## src/rtl/seq_det_pkg.sv

```systemverilog
// Shared types and constants for the serial pattern-detect controller.
package seq_det_pkg;

  localparam int unsigned PAT_W = 4;
  localparam int unsigned CNT_W = 8;
  localparam int unsigned LEN_W = $clog2(PAT_W) + 1;

  typedef enum logic [1:0] {
    IDLE = 2'd0,
    RUN  = 2'd1,
    HALT = 2'd2
  } state_e;

  typedef struct packed {
    logic [PAT_W-1:0] pattern;
    logic [LEN_W-1:0] len;
    logic             overlap;
    logic [CNT_W-1:0] thresh;
  } cfg_t;

  localparam logic [PAT_W-1:0] DEF_PATTERN = PAT_W'(4'b1101);
  localparam logic [LEN_W-1:0] DEF_LEN     = LEN_W'(4);
  localparam logic             DEF_OVERLAP = 1'b1;
  localparam logic [CNT_W-1:0] DEF_THRESH  = CNT_W'(0);

  localparam cfg_t DEF_CFG = '{
    pattern: DEF_PATTERN,
    len:     DEF_LEN,
    overlap: DEF_OVERLAP,
    thresh:  DEF_THRESH
  };

  // Mask selecting the low `len` bits of a candidate window.
  function automatic logic [PAT_W-1:0] len_mask(input logic [LEN_W-1:0] len);
    logic [PAT_W-1:0] m;
    for (int unsigned i = 0; i < PAT_W; i++) begin
      m[i] = (LEN_W'(i) < len);
    end
    return m;
  endfunction

endpackage

```

## src/rtl/seq_det_core.sv

```systemverilog
// Mealy match engine: bit history, fill counter and length-masked compare.
module seq_det_core
  import seq_det_pkg::*;
(
  input  logic             clk,
  input  logic             rst,
  input  logic             clr,
  input  logic             en,
  input  logic             in,
  input  logic [PAT_W-1:0] pattern,
  input  logic [LEN_W-1:0] len,
  input  logic             overlap,
  output logic             match
);

  localparam int unsigned      HIST_W   = PAT_W - 1;
  localparam logic [LEN_W-1:0] FILL_MAX = LEN_W'(PAT_W - 1);

  logic [HIST_W-1:0] hist_q, hist_d;
  logic [LEN_W-1:0]  fill_q, fill_d;
  logic [PAT_W-1:0]  cand;
  logic [PAT_W-1:0]  mask;

  always_comb begin
    cand   = {hist_q, in};
    mask   = len_mask(len);
    match  = en && (fill_q >= (len - LEN_W'(1))) && ((cand & mask) == (pattern & mask));
    hist_d = hist_q;
    fill_d = fill_q;
    if (clr) begin
      hist_d = '0;
      fill_d = '0;
    end else if (en) begin
      hist_d = cand[HIST_W-1:0];
      // Non-overlapping mode forces a full fresh window after each hit.
      if (match && !overlap) begin
        fill_d = '0;
      end else if (fill_q != FILL_MAX) begin
        fill_d = fill_q + LEN_W'(1);
      end
    end
  end

  always_ff @(posedge clk) begin
    if (!rst) begin
      hist_q <= '0;
      fill_q <= '0;
    end else begin
      hist_q <= hist_d;
      fill_q <= fill_d;
    end
  end

endmodule

```

## src/rtl/seq_det_ctrl.sv

```systemverilog
// Pattern-detect controller: config handshake, IDLE/RUN/HALT sequencing, match counter and irq.
module seq_det_ctrl
  import seq_det_pkg::*;
(
  input  logic             clk,
  input  logic             rst,
  input  logic             cfg_valid,
  output logic             cfg_ready,
  input  logic [PAT_W-1:0] cfg_pattern,
  input  logic [LEN_W-1:0] cfg_len,
  input  logic             cfg_overlap,
  input  logic [CNT_W-1:0] cfg_thresh,
  output logic             cfg_err,
  input  logic             start,
  input  logic             stop,
  input  logic             in_valid,
  input  logic             in,
  output logic             out,
  output logic [CNT_W-1:0] match_cnt,
  output logic             busy,
  output logic             irq
);

  state_e           state_q, state_d;
  cfg_t             cfg_q, cfg_d;
  logic [CNT_W-1:0] match_cnt_q, match_cnt_d;
  logic             irq_q, irq_d;
  logic             cfg_err_q, cfg_err_d;
  logic             busy_q, busy_d;
  logic             cfg_ready_q, cfg_ready_d;
  logic             core_clr, core_en, match;
  logic             len_ok, cnt_max;

  seq_det_core u_core (
    .clk     (clk),
    .rst     (rst),
    .clr     (core_clr),
    .en      (core_en),
    .in      (in),
    .pattern (cfg_q.pattern),
    .len     (cfg_q.len),
    .overlap (cfg_q.overlap),
    .match   (match)
  );

  always_comb begin
    state_d     = state_q;
    cfg_d       = cfg_q;
    match_cnt_d = match_cnt_q;
    irq_d       = 1'b0;
    cfg_err_d   = 1'b0;
    core_clr    = 1'b0;
    core_en     = (state_q == RUN) && in_valid;
    len_ok      = (cfg_len != '0) && (cfg_len <= LEN_W'(PAT_W));
    cnt_max     = &match_cnt_q;

    if (cfg_valid && (state_q == IDLE)) begin
      if (len_ok) begin
        cfg_d = '{pattern: cfg_pattern, len: cfg_len, overlap: cfg_overlap, thresh: cfg_thresh};
      end else begin
        cfg_err_d = 1'b1;
      end
    end

    unique case (state_q)
      IDLE: begin
        if (start) begin
          state_d     = RUN;
          match_cnt_d = '0;
          core_clr    = 1'b1;
        end
      end
      RUN: begin
        // stop beats start and also suppresses counting of a same-cycle hit.
        if (stop) begin
          state_d  = IDLE;
          core_clr = 1'b1;
        end else if (match && !cnt_max) begin
          match_cnt_d = match_cnt_q + CNT_W'(1);
          if ((cfg_q.thresh != '0) && (match_cnt_d == cfg_q.thresh)) begin
            irq_d   = 1'b1;
            state_d = HALT;
          end
        end
      end
      HALT: begin
        if (stop) begin
          state_d  = IDLE;
          core_clr = 1'b1;
        end else if (start) begin
          state_d     = RUN;
          match_cnt_d = '0;
          core_clr    = 1'b1;
        end
      end
      default: state_d = IDLE;
    endcase

    busy_d      = (state_d == RUN);
    cfg_ready_d = (state_d == IDLE);
  end

  always_ff @(posedge clk) begin
    if (!rst) begin
      state_q     <= IDLE;
      cfg_q       <= DEF_CFG;
      match_cnt_q <= '0;
      irq_q       <= 1'b0;
      cfg_err_q   <= 1'b0;
      busy_q      <= 1'b0;
      cfg_ready_q <= 1'b1;
    end else begin
      state_q     <= state_d;
      cfg_q       <= cfg_d;
      match_cnt_q <= match_cnt_d;
      irq_q       <= irq_d;
      cfg_err_q   <= cfg_err_d;
      busy_q      <= busy_d;
      cfg_ready_q <= cfg_ready_d;
    end
  end

  assign out       = match;
  assign match_cnt = match_cnt_q;
  assign busy      = busy_q;
  assign irq       = irq_q;
  assign cfg_err   = cfg_err_q;
  assign cfg_ready = cfg_ready_q;

endmodule

```

## config.mk

```make
export PLATFORM = ihp-sg13g2
export DESIGN_NAME = seq_det_ctrl
export DESIGN_NICKNAME = d
export VERILOG_FILES = /design/src/rtl/seq_det_pkg.sv /design/src/rtl/seq_det_core.sv /design/src/rtl/seq_det_ctrl.sv
export SDC_FILE = /design/constraint.sdc
export NUM_CORES = 1
export LEC_CHECK = 0
export ABC_AREA = 1
export BUFFER_PORTS_ARGS = -buffer_cell sg13g2_buf_2
export CAP_MARGIN = 40
export CORE_ASPECT_RATIO = 0.6
export CORE_MARGIN = 24
export CORE_UTILIZATION = 30
export CTS_CLUSTER_DIAMETER = 80
export DETAILED_ROUTE_END_ITERATION = 12
export GPL_TIMING_DRIVEN = 0
export SYNTH_ARGS = -nofsm -noshare
export SYNTH_HDL_FRONTEND = slang
export SYNTH_SLANG_ARGS = --single-unit
```

## constraint.sdc

```tcl
create_clock -name clk -period 1.4 [get_ports clk]
set_clock_uncertainty 0.05 [all_clocks]
set_input_delay 0.28 -clock clk [delete_from_list [all_inputs] [get_ports clk]]
set_output_delay 0.28 -clock clk [all_outputs]
set_load 0.005 [all_outputs]
```

## ihp-sg13g2_excerpts/config.mk

```make
# From ihp-sg13g2/config.mk (excerpt)
# A value set with ?= is a default, which the design's own settings replace.
export DONT_USE_CELLS += \
sg13g2_lgcp_1 \
sg13g2_sighold \
sg13g2_slgcp_1 \
sg13g2_dfrbp_2
export CORE_MARGIN ?= 17.5
export PLACE_DENSITY ?= 0.65
export MIN_ROUTING_LAYER    ?= Metal2
export MAX_ROUTING_LAYER    ?= Metal5
```

## ihp-sg13g2_excerpts/tech.lef

```lef
# From ihp-sg13g2/lef/sg13g2_tech.lef (excerpt)
LAYER Metal1
  TYPE ROUTING ;
  DIRECTION HORIZONTAL ;
  PITCH 0.42 ;
  WIDTH 0.16 ;
END Metal1
LAYER Metal2
  TYPE ROUTING ;
  DIRECTION VERTICAL ;
  PITCH 0.48 ;
  WIDTH 0.20 ;
END Metal2
LAYER Metal3
  TYPE ROUTING ;
  DIRECTION HORIZONTAL ;
  PITCH 0.42 ;
  WIDTH 0.20 ;
END Metal3
LAYER Metal4
  TYPE ROUTING ;
  DIRECTION VERTICAL ;
  PITCH 0.48 ;
  WIDTH 0.20 ;
END Metal4
LAYER Metal5
  TYPE ROUTING ;
  DIRECTION HORIZONTAL ;
  PITCH 0.42 ;
  WIDTH 0.20 ;
END Metal5
# From ihp-sg13g2/lef/sg13g2_stdcell.lef (excerpt)
SITE CoreSite
  CLASS CORE ;
  SIZE 0.48 BY 3.78 ;
END CoreSite
```

## ihp-sg13g2_excerpts/setRC.tcl

```tcl
# From ihp-sg13g2/setRC.tcl (excerpt)
# kohm/um and pF/um, for estimates until the routed wires are extracted.
set_layer_rc -layer Metal2 -resistance 2.53519E-03 -capacitance 1.69121E-04
set_layer_rc -layer Metal3 -resistance 1.54329E-03 -capacitance 1.82832E-04
set_layer_rc -layer Metal4 -resistance 6.31424E-04 -capacitance 1.66454E-04
set_layer_rc -layer Metal5 -resistance 6.84051E-04 -capacitance 8.57431E-05
set_wire_rc -signal -resistance 2.07259E-03 -capacitance 1.73072E-04
set_wire_rc -clock -resistance 2.48603E-03 -capacitance 1.44812E-04
```

## ihp-sg13g2_excerpts/cells.lib

```liberty
/* An excerpt, not the whole library; the values are those that the flow read. Cells: for some kinds
   of gate, the type with the most total area after synthesis (run 1). Some cells of the worst setup
   path after layout (run 1) are included. Delay tables are given for some arcs of that path, cut to
   the rows and columns near its slews and loads. Of an arc's conditions, only those that set its
   delay on the path are kept. Other cells, attributes and tables are omitted. */
/* ihp-sg13g2/lib/sg13g2_stdcell_typ_1p20V_25C.lib */
library (sg13g2_stdcell_typ_1p20V_25C) {
  delay_model : table_lookup;
  capacitive_load_unit (1,pf);
  leakage_power_unit : "1pW";
  time_unit : "1ns";
  voltage_unit : "1V";
  input_threshold_pct_fall : 50;
  input_threshold_pct_rise : 50;
  nom_temperature : 25;
  nom_voltage : 1.2;
  output_threshold_pct_fall : 50;
  output_threshold_pct_rise : 50;
  slew_lower_threshold_pct_fall : 20;
  slew_lower_threshold_pct_rise : 20;
  slew_upper_threshold_pct_fall : 80;
  slew_upper_threshold_pct_rise : 80;
  operating_conditions (sg13g2_stdcell_typ_1p20V_25C) {
    process : 1;
    temperature : 25;
    voltage : 1.2;
  }
  lu_table_template (TIMING_DELAY_7x7ds1) {
    variable_1 : input_net_transition;
    variable_2 : total_output_net_capacitance;
  }
  cell (sg13g2_a21oi_1) {
    area : 9.072;
    cell_leakage_power : 114.477;
    pin (Y) {
      direction : "output";
      function : "!((A1*A2)+B1)";
      max_capacitance : 0.3;
    }
    pin (A1) {
      direction : "input";
      capacitance : 0.00301392;
    }
    pin (A2) {
      direction : "input";
      capacitance : 0.00304949;
    }
    pin (B1) {
      direction : "input";
      capacitance : 0.00287829;
    }
  }
  cell (sg13g2_buf_2) {
    area : 9.072;
    pin (X) {
      direction : "output";
      function : "A";
      max_capacitance : 0.6;
      timing () {
        related_pin : "A";
        timing_sense : positive_unate;
        timing_type : combinational;
        cell_fall (TIMING_DELAY_7x7ds1) {
          index_1 ("0.0186, 0.0966, 0.174, 0.3294");
          index_2 ("0.001, 0.0468, 0.078");
          values ( \
            "0.0610477, 0.122568, 0.157706", \
            "0.0973287, 0.160149, 0.195372", \
            "0.121182, 0.185907, 0.221283", \
            "0.154834, 0.224317, 0.259635" \
          );
        }
      }
    }
    pin (A) {
      direction : "input";
      capacitance : 0.00261926;
    }
  }
  cell (sg13g2_dfrbpq_1) {
    area : 48.9888;
    cell_leakage_power : 510.516;
    pin (Q) {
      direction : "output";
      function : "IQ";
      max_capacitance : 0.3;
    }
    pin (CLK) {
      direction : "input";
      capacitance : 0.00276968;
    }
    pin (D) {
      direction : "input";
      capacitance : 0.00141962;
    }
    pin (RESET_B) {
      direction : "input";
      capacitance : 0.00508666;
    }
    ff (IQ,IQN) {
      clear : "RESET_B'";
      clocked_on : "CLK";
      next_state : "D";
    }
  }
  cell (sg13g2_dfrbpq_2) {
    area : 50.8032;
    pin (Q) {
      direction : "output";
      function : "IQ";
      max_capacitance : 0.6;
      timing () {
        related_pin : "CLK";
        timing_sense : non_unate;
        timing_type : rising_edge;
        cell_rise (TIMING_DELAY_7x7ds1) {
          index_1 ("0.0186, 0.0966");
          index_2 ("0.001, 0.0468");
          values ( \
            "0.167479, 0.239245", \
            "0.205028, 0.276785" \
          );
        }
      }
    }
    pin (CLK) {
      direction : "input";
      capacitance : 0.00277906;
    }
    pin (D) {
      direction : "input";
      capacitance : 0.00142328;
    }
    pin (RESET_B) {
      direction : "input";
      capacitance : 0.00513072;
    }
    ff (IQ,IQN) {
      clear : "RESET_B'";
      clocked_on : "CLK";
      next_state : "D";
    }
  }
  cell (sg13g2_inv_1) {
    area : 5.4432;
    cell_leakage_power : 63.0032;
    pin (Y) {
      direction : "output";
      function : "!(A)";
      max_capacitance : 0.3;
    }
    pin (A) {
      direction : "input";
      capacitance : 0.00286745;
    }
  }
  cell (sg13g2_nand2_1) {
    area : 7.2576;
    cell_leakage_power : 81.2456;
    pin (Y) {
      direction : "output";
      function : "!(A*B)";
      max_capacitance : 0.3;
    }
    pin (A) {
      direction : "input";
      capacitance : 0.00288593;
    }
    pin (B) {
      direction : "input";
      capacitance : 0.00297812;
    }
  }
  cell (sg13g2_nand3_1) {
    area : 9.072;
    pin (Y) {
      direction : "output";
      function : "!(A*B*C)";
      max_capacitance : 0.3;
      timing () {
        related_pin : "B";
        timing_sense : negative_unate;
        timing_type : combinational;
        cell_fall (TIMING_DELAY_7x7ds1) {
          index_1 ("0.0186, 0.0966, 0.174");
          index_2 ("0.001, 0.0234");
          values ( \
            "0.0533148, 0.188643", \
            "0.0793009, 0.223065", \
            "0.0964369, 0.254611" \
          );
        }
      }
    }
    pin (A) {
      direction : "input";
      capacitance : 0.00287977;
    }
    pin (B) {
      direction : "input";
      capacitance : 0.00300949;
    }
    pin (C) {
      direction : "input";
      capacitance : 0.00297917;
    }
  }
  cell (sg13g2_nand4_1) {
    area : 10.8864;
    pin (Y) {
      direction : "output";
      function : "!(A*B*C*D)";
      max_capacitance : 0.3;
      timing () {
        related_pin : "A";
        timing_sense : negative_unate;
        timing_type : combinational;
        cell_fall (TIMING_DELAY_7x7ds1) {
          index_1 ("0.0186, 0.0966");
          index_2 ("0.001, 0.0234");
          values ( \
            "0.0571422, 0.23621", \
            "0.0832838, 0.269501" \
          );
        }
      }
    }
    pin (A) {
      direction : "input";
      capacitance : 0.00287103;
    }
    pin (B) {
      direction : "input";
      capacitance : 0.00301034;
    }
    pin (C) {
      direction : "input";
      capacitance : 0.00302907;
    }
    pin (D) {
      direction : "input";
      capacitance : 0.00299934;
    }
  }
  cell (sg13g2_nor2b_1) {
    area : 9.072;
    pin (Y) {
      direction : "output";
      function : "!(A+!B_N)";
      max_capacitance : 0.3;
      timing () {
        related_pin : "B_N";
        timing_sense : positive_unate;
        timing_type : combinational;
        cell_rise (TIMING_DELAY_7x7ds1) {
          index_1 ("0.0186, 0.0966");
          index_2 ("0.001, 0.0234, 0.039");
          values ( \
            "0.0718906, 0.203199, 0.292994", \
            "0.105429, 0.236985, 0.327056" \
          );
        }
      }
    }
    pin (A) {
      direction : "input";
      capacitance : 0.00292348;
    }
    pin (B_N) {
      direction : "input";
      capacitance : 0.00226593;
    }
  }
  cell (sg13g2_xnor2_1) {
    area : 14.5152;
    pin (Y) {
      direction : "output";
      function : "!(A^B)";
      max_capacitance : 0.3;
      timing () {
        related_pin : "A";
        timing_sense : positive_unate;
        timing_type : combinational;
        when : "B";
        cell_rise (TIMING_DELAY_7x7ds1) {
          index_1 ("0.0966, 0.174");
          index_2 ("0.001, 0.0234");
          values ( \
            "0.10391, 0.172873", \
            "0.125105, 0.195179" \
          );
        }
      }
      timing () {
        related_pin : "B";
        timing_sense : non_unate;
        timing_type : combinational;
        cell_rise (TIMING_DELAY_7x7ds1) {
          index_1 ("0.0186, 0.0966");
          index_2 ("0.001, 0.0234, 0.039");
          values ( \
            "0.04714, 0.18021, 0.270233", \
            "0.0754391, 0.216223, 0.306536" \
          );
        }
      }
    }
    pin (A) {
      direction : "input";
      capacitance : 0.00562179;
    }
    pin (B) {
      direction : "input";
      capacitance : 0.00508831;
    }
  }
}
```

# Cells and area after synthesis (run 1), for the excerpt's cell types
# synth_cells_by_type
cell	count	total_area_um2
dfrbpq_1	35	1714.6
a21oi_1	35	317.5
nand2_1	39	283.0
inv_1	38	206.8
xnor2_1	11	159.7
nand3_1	11	99.8
nor2b_1	9	81.6
nand4_1	1	10.9
other types (16)	79	716.7
all cells	258	3590.7

# Cell delays on the worst setup path of the routed design (run 1)
# With extracted wires. A load is pins plus wire; the timer also models wire resistance, so a delay can differ from the table's value at that load.
# layout_launch
path_type	reg2reg
launch_clk_at_ns	0.1755
# layout_arcs
cell	pins	edges	input_wire_delay_ns	in_slew_ns	fanout	load_pF	cell_delay_ns	out_arrival_ns
dfrbpq_2	CLK->Q	rise->rise	0.0000	0.0296	2	0.0107	0.1879	0.3635
nand3_1	C->Y	rise->fall	0.0001	0.0360	2	0.0150	0.1484	0.5120
nor2_2	B->Y	fall->rise	0.0002	0.1435	3	0.0146	0.1138	0.6260
nand4_1	A->Y	rise->fall	0.0002	0.0945	2	0.0114	0.1689	0.7952
buf_2	A->X	fall->fall	0.0000	0.1603	2	0.0124	0.1330	0.9282
xnor2_1	B->Y	fall->rise	0.0001	0.0360	2	0.0148	0.1362	1.0644
xnor2_1	A->Y	rise->rise	0.0003	0.1486	2	0.0081	0.1403	1.2050
nand3_1	B->Y	rise->fall	0.0001	0.1036	1	0.0084	0.1289	1.3340
nand2_2	A->Y	fall->rise	0.0001	0.0968	2	0.0112	0.0591	1.3932
nor2b_1	B_N->Y	rise->rise	0.0002	0.0457	1	0.0024	0.0919	1.4853
# layout_capture
arrival_time_ns	1.4853
required_ns	1.4036
slack_ns	-0.0816

==> results.json, run 1 <==
{
  "antenna_violations_before_repair": 0,
  "first_pass_iters": 5,
  "num_vias": 1951,
  "detail_route.vias_per_cell": 5.12,
  "coreArea_sq_mm": 0.0112,
  "number_of_global_route_vias_before_repair": 2062,
  "clock_sinks": 35,
  "timing_worst_slew_pin_value_ns": 0.267,
  "numPortBuffers": 35,
  "worst_hold_path.endpoint": "cfg_q[9]$_SDFFE_PN0P_",
  "post-route-min-period_ns": 1.48,
  "flow.area_growth_from_synthesis_pct": 38.2,
  "tritoncts": "done",
  "min_path_cells": 3,
  "yosysSeqAreaShare": 0.478,
  "power_density_mw_per_mm2": 518,
  "timing.reg2reg.worst_path_depth": 9,
  "maxSlewViolCount": 0,
  "n_taps": 0,
  "synth_area_sq_mm": 0.00359,
  "maxSlewHeadroom": 0.894,
  "critPathKind": "reg -> reg",
  "num_antenna_cells": 0,
  "totalWireLength_mm": 8.64,
  "drt-wirelength-per-cell_microns": 22.7,
  "cts.root.buffer_cell": "sg13g2_buf_8",
  "grt_first_pass_wirelength_mm": 12.9,
  "final.setup.worst_slack_ns": -0.0816,
  "synth_warnings": 1,
  "static-leakage-power_nw": 408,
  "worst_skew_pair.late_latency_ns": 0.18,
  "drc": 0,
  "drtAntennaViolNets": 0,
  "fin_crit_sh": 1.06,
  "ff2ff_setup_slack_ns": -0.08,
  "timing.final.hold_violations": 0,
  "detailedRoute.firstIterationViolations": 137,
  "hpwl_mm": 6.33,
  "finalSetupViolations": 13,
  "ir_drop_mv": 8.46,
  "grt_overflow": 0,
  "timing.fmax_mhz": 675,
  "violations": "setup timing",
  "h-tree-depth": 3,
  "run_status": "complete, but fails checks",
  "synthDistinctLibCells": 24,
  "final_cell_mix": "40 x sg13g2_buf_2, 38 x sg13g2_inv_1, 35 x sg13g2_tiehi",
  "postSynthRegisterBits": 35,
  "worstPathArrival_ns": 1.49,
  "drv_fanout": 0,
  "grt_start_max_net_pins": 9,
  "startpoint_of_the_worst_register_to_register_path": "match_cnt[0]$_SDFFE_PN0P_",
  "final_layout_size_suffix_gt1_frac": 0.281,
  "fp-row-count": 21,
  "grt_usage": 0.0469,
  "instance_area_at_placement_sq_mm": 0.00421,
  "ios": 36,
  "die_w_microns": 189,
  "maxCapViolCount": 0,
  "clock_tree.buffer_depth": 2,
  "die_area_sq_mm": 0.0251,
  "cp_data_required_time_ns": 1.40,
  "post-route-cell-area_sq_mm": 0.00496,
  "critical_path.startpoint_type": "flop",
  "hold_path.startpoint": "cfg_len[0]",
  "initial_core_util": 0.321,
  "layout.cells.most_common": "sg13g2_buf_2",
  "crit-reg2reg-capture": "cfg_ready$_SDFF_PN1_",
  "hold-worst-slack_ns": 0.229,
  "syn_inst": 258,
  "critical_path.endpoint_type": "flop",
  "syn_avg_cell_area_sq_um": 13.9,
  "holdCritPathClass": "in -> reg",
  "clkSlewWorstSetupHoldPaths_ns": 0.03,
  "place_congestion": 0.507,
  "fin_nets": 401,
  "die_height_microns": 133,
  "rsz0062_at_grt": "true",
  "cts_buffers": 9,
  "worstPathMaxFanout": 3
}
-- worst max-delay path: stages, from the launching register on --
cell and delay [ns]:
sg13g2_dfrbpq_2 0.19, sg13g2_nand3_1 0.15, sg13g2_nor2_2 0.11, sg13g2_nand4_1 0.17, sg13g2_buf_2 0.13, sg13g2_xnor2_1 0.14
sg13g2_xnor2_1 0.14, sg13g2_nand3_1 0.13, sg13g2_nand2_2 0.06, sg13g2_nor2b_1 0.09
-- cell type report --
class	instances	area, sq um
sequential	35	1720
clock inverter	5	27.2
timing repair buffer	75	702
fill	727	6240
multi-input combinational	177	1750
tie	35	254
buffer	5	52.6
clock buffer	9	212
inverter	40	245
-- Yosys cell counts, drive strengths merged --
master / n / area share
nand3: 11 / 0.028
a21oi: 36 / 0.092
nor3: 9 / 0.025
xnor2: 11 / 0.044
nor2: 27 / 0.058
nand4: 1 / 0.0030
buf: 5 / 0.015
nand2b: 4 / 0.010
a221oi: 1 / 0.0040
tiehi: 1 / 0.0020
inv: 40 / 0.062
nor2b: 9 / 0.023
xor2: 2 / 0.0081
nand2: 42 / 0.088
and2: 1 / 0.0025
o21ai: 22 / 0.056
dfrbpq: 35 / 0.48
a22oi: 1 / 0.0030
-- state kept, by name (all words and copies together) (netlist names) --
| register | flops |
|---|---|
| cfg_err | 1 |
| u_core.hist_q | 3 |
| cfg_q | 16 |
| irq | 1 |
| match_cnt | 8 |
| u_core.fill_q | 3 |
| cfg_ready | 1 |
| state_q | 2 |
-- worst max-delay path by stage --
stage | start | endpoint | cells past startpoint
after detailed placement | match_cnt[0]$_SDFFE_PN0P_ | match_cnt[1]$_SDFFE_PN0P_ | 13
after floorplan | match_cnt[0]$_SDFFE_PN0P_ | match_cnt[1]$_SDFFE_PN0P_ | 12
after CTS | match_cnt[0]$_SDFFE_PN0P_ | cfg_ready$_SDFF_PN1_ | 10
final | match_cnt[0]$_SDFFE_PN0P_ | cfg_ready$_SDFF_PN1_ | 9
after global routing | match_cnt[2]$_SDFFE_PN0P_ | cfg_ready$_SDFF_PN1_ | 11
after global placement | match_cnt[0]$_SDFFE_PN0P_ | match_cnt[1]$_SDFFE_PN0P_ | 12
-- per-stage QoR --
step | cells | util | worst slack (ns) | setup TNS (ns) | total power, mW
2_1_floorplan | 292 | - | 0.0412 | 0 | 1.62
3_3_place_gp | 327 | 0.371 | -0.251 | -3.86 | 1.71
3_5_place_dp | 334 | 0.375 | -0.478 | -5.61 | 1.72
4_1_cts | 372 | 0.424 | -0.0762 | -0.491 | 2.55
5_1_grt | 381 | 0.443 | -0.214 | -2.34 | 2.68
6_report | 381 | 0.443 | -0.0816 | -0.640 | 2.57
-- cells by family after synthesis --
logic type | Yosys count | share of synthesized area
simple gates | 104 | 0.236
compound gates | 60 | 0.155
buf+inv | 45 | 0.0763
flops | 35 | 0.478
xor+xnor | 13 | 0.0526
other cells | 1 | 0.00202
-- metal layers --
| metal | up-vias | GRT usage | share of wire | wire length, microns |
|---|---|---|---|---|
| Metal1 | 1059 | - | - | - |
| Metal2 | 851 | 0.0954 | 0.46 | 3980 |
| Metal3 | 41 | 0.0918 | 0.52 | 4460 |
| Metal4 | 0 | 0.000178 | 0.023 | 203 |
| Metal5 | - | 0 | 0 | 0 |
-- repair_timing --
action | 4_1_cts | 5_1_grt
setup endpoints to repair | 20 | 21
pin swaps | 12 | 20
hold buffers | 0 | 0
gates resized for setup | 32 | 33
hold endpoints to repair | 0 | 0
setup buffers | 27 | 13
-- power breakdown --
| part | switching [mW] | internal, mW |
|---|---|---|
| logic | 0.197 | 0.153 |
| registers | 0.0260 | 1.42 |
| clock network | 0.299 | 0.482 |
Power figures use the tool's default switching activity.
==> run 2, diff against run 1 <==
--- a/config.mk
+++ b/config.mk
@@ -14,6 +14,8 @@
 export CTS_CLUSTER_DIAMETER = 80
 export DETAILED_ROUTE_END_ITERATION = 12
 export GPL_TIMING_DRIVEN = 0
+export PLACE_DENSITY_LB_ADDON = 0.08
+export SLEW_MARGIN = 30
 export SYNTH_ARGS = -nofsm -noshare
 export SYNTH_HDL_FRONTEND = slang
 export SYNTH_SLANG_ARGS = --single-unit
==> constraint.sdc (replaced) <==
create_clock -name clk -period 1.5 [get_ports clk]
set_clock_uncertainty 0.05 [all_clocks]
set_input_delay 0.3 -clock clk [delete_from_list [all_inputs] [get_ports clk]]
set_output_delay 0.3 -clock clk [all_outputs]
set_load 0.005 [all_outputs]
==> run 2 against run 1 <==
Clock-buffer cell count unchanged; sequential share of layout area grew 0.56 points; register-to-register slack improved by 0.095 ns; the run now ends clean; utilization down 0.75 points; clock power shrank 5.5%; global-route usage shrank 0.062 points; design area is 1.7% lower; critical path type unchanged; critical path depth is 6 higher; fmax decreased by 0.33%; sequential power decreased by 7%.
==> results.json, run 2 (synthesis results as in run 1) <==
{
  "static-leakage-power_nw": 407,
  "holdCritPathClass": "in -> reg",
  "grt_overflow": 0,
  "final_cell_mix": "41 x sg13g2_buf_2, 40 x sg13g2_inv_1, 35 x sg13g2_tiehi",
  "grt_usage": 0.0463,
  "instance_area_at_placement_sq_mm": 0.00421,
  "h-tree-depth": 3,
  "die_w_microns": 189,
  "power_frac_clock": 0.308,
  "power.share.combinational": 0.131,
  "die_area_sq_mm": 0.0251,
  "initial_core_util": 0.321,
  "antenna_violations_before_repair": 0,
  "rsz0062_at_grt": "true",
  "critPathTopFamily": "simple AND/OR/NAND/NOR gates",
  "ir_drop_mv": 6.03,
  "placement.setup.worst_slack_ns": -0.371,
  "worstPathArrival_ns": 1.49,
  "final_layout_size_suffix_gt1_frac": 0.256,
  "seq_power_share": 0.561,
  "first_pass_iters": 4,
  "area.sequential_sq_mm": 0.00172,
  "fraction_of_power_spent_switching_nets": 0.204,
  "n_taps": 0,
  "flow.area_growth_from_synthesis_pct": 35.9,
  "hpwl_mm": 6.40,
  "maxCapViolCount": 0,
  "worstPathCellList": "nand3_1 -> buf_2 -> nor2_2 -> nand4_1 -> buf_1 -> nor2_2 -> inv_2 -> nand2_2 -> nand2_2 -> nand2_2 -> buf_8 -> buf_16 -> buf_4 -> a21oi_2 -> nor2_2",
  "die_height_microns": 133,
  "detailedRoute.firstIterationViolations": 53,
  "clkSlewWorstSetupHoldPaths_ns": 0.03,
  "largest_register_ffs": 16,
  "ios": 36,
  "layout.cells.most_common": "sg13g2_buf_2",
  "p_sw_mw": 0.489,
  "maxSlewViolCount": 0,
  "place_congestion": 0.495,
  "critPathSlowestCell": "sg13g2_dfrbpq_2",
  "timing_worst_slew_pin_value_ns": 0.273,
  "instances_no_fill": 379,
  "cts_hold_buffers": 0,
  "worst_skew_pair.late_latency_ns": 0.18,
  "post-route-min-period_ns": 1.49,
  "finalSetupViolations": 0,
  "timing.final.hold_violations": 0,
  "grt_start_max_net_pins": 9,
  "num_antenna_cells": 0,
  "fin_nets": 399,
  "clock_sinks": 35,
  "drtAntennaViolNets": 0,
  "cp_data_required_time_ns": 1.50,
  "worstPathMaxFanout": 7,
  "fin_crit_sh": 0.991,
  "maxSlewHeadroom": 0.891,
  "power.internal_mw": 1.91,
  "power_density_mw_per_mm2": 491,
  "post-route-cell-area_sq_mm": 0.00488,
  "detail_route.vias_per_cell": 4.94,
  "run_status": "completed",
  "numPortBuffers": 35,
  "timing.fmax_mhz": 673,
  "number_of_global_route_vias_before_repair": 2007,
  "placed_cells": 334,
  "drc": 0,
  "largest-register": "cfg_q",
  "multi_input_comb_area_sq_mm": 0.00171,
  "grt_first_pass_wirelength_mm": 12.7,
  "tritoncts": "done",
  "cts_buffers": 9,
  "critical_path_buf_inv_count": 6,
  "totalWireLength_mm": 8.48,
  "coreArea_sq_mm": 0.0112,
  "drt-wirelength-per-cell_microns": 22.4,
  "final.setup.worst_slack_ns": 0.0135,
  "fp-row-count": 21,
  "drv_fanout": 0,
  "worst_path_largest_cell_delay_ns": 0.19,
  "cts.root.buffer_cell": "sg13g2_buf_8",
  "critPathKind": "reg -> reg",
  "critical_path.startpoint_type": "flop",
  "num_vias": 1871,
  "fill_cells": 748,
  "critical_path.endpoint_type": "flop",
  "p_total_mw": 2.40,
  "clock_tree.buffer_depth": 2
}
==> run 2: changes by cell type in the layout (fill, tap and decap cells not counted), sizes merged <==
cell  previous run  this run
buf             89        87
==> run 2: power by group through the flow <==
| stage | Sequential [mW] | Combinational [mW] | Clock (mW) |
|---|---|---|---|
| 6_report | 1.34 | 0.315 | 0.738 |
| 5_1_grt | 1.35 | 0.354 | 0.801 |
| 4_1_cts | 1.34 | 0.274 | 0.761 |
| 3_5_place_dp | 1.35 | 0.262 | 0 |
| 3_3_place_gp | 1.35 | 0.254 | 0 |
| 2_1_floorplan | 1.35 | 0.168 | 0 |
==> run 2: area by class of cell <==
type	count	area share
timing repair buffer	73	0.138
inverter	40	0.0472
clock inverter	5	0.00558
sequential	35	0.353
multi-input combinational	177	0.350
tie	35	0.0521
clock buffer	9	0.0435
buffer	5	0.0108
==> run 2: final timing paths <==
check	start	to	slack [ns]	depth (start not counted)
max	match_cnt[0]$_SDFFE_PN0P_	match_cnt[1]$_SDFFE_PN0P_	0.01	15
min	cfg_len[1]	cfg_q[10]$_SDFFE_PN0P_	0.25	3
max reg2reg	match_cnt[0]$_SDFFE_PN0P_	match_cnt[1]$_SDFFE_PN0P_	0.01	15
min reg2reg	cfg_q[13]$_SDFFE_PN0P_	cfg_q[13]$_SDFFE_PN0P_	0.26	2
==> run 2: worst min-delay path: cells and delay by family <==
kind / cells / cell delay (ns)
buffers and inverters: 2 / 0.09
AOI/OAI and AO/OA: 1 / 0.05
==> run 2: timing repair <==
action | CTS | global route
setup endpoints to repair | 22 | 22
setup buffers | 11 | 22
gates cloned | 0 | 0
pin swaps | 5 | 18
resized for setup | 16 | 31
==> run 2: layer usage <==
metal   global-route usage  vias to the layer above  routed length [microns]  part of all wire
Metal2              0.0853                      801                     3890              0.46
Metal4                   0                        0                       17            0.0020
Metal5                   0                        -                        0                 0
Metal3              0.0975                        8                     4570              0.54
Metal1                   -                     1062                        -                 -
==> run 2: through the flow <==
stage / hold WS (ns) / util / TNS, ns
6_report: 0.245 / 0.436 / 0
5_1_grt: 0.240 / 0.436 / -0.834
4_1_cts: 0.233 / 0.409 / 0
3_5_place_dp: 0.254 / 0.375 / -4.74
3_3_place_gp: 0.247 / 0.371 / -3.04
2_1_floorplan: 0.224 / - / 0
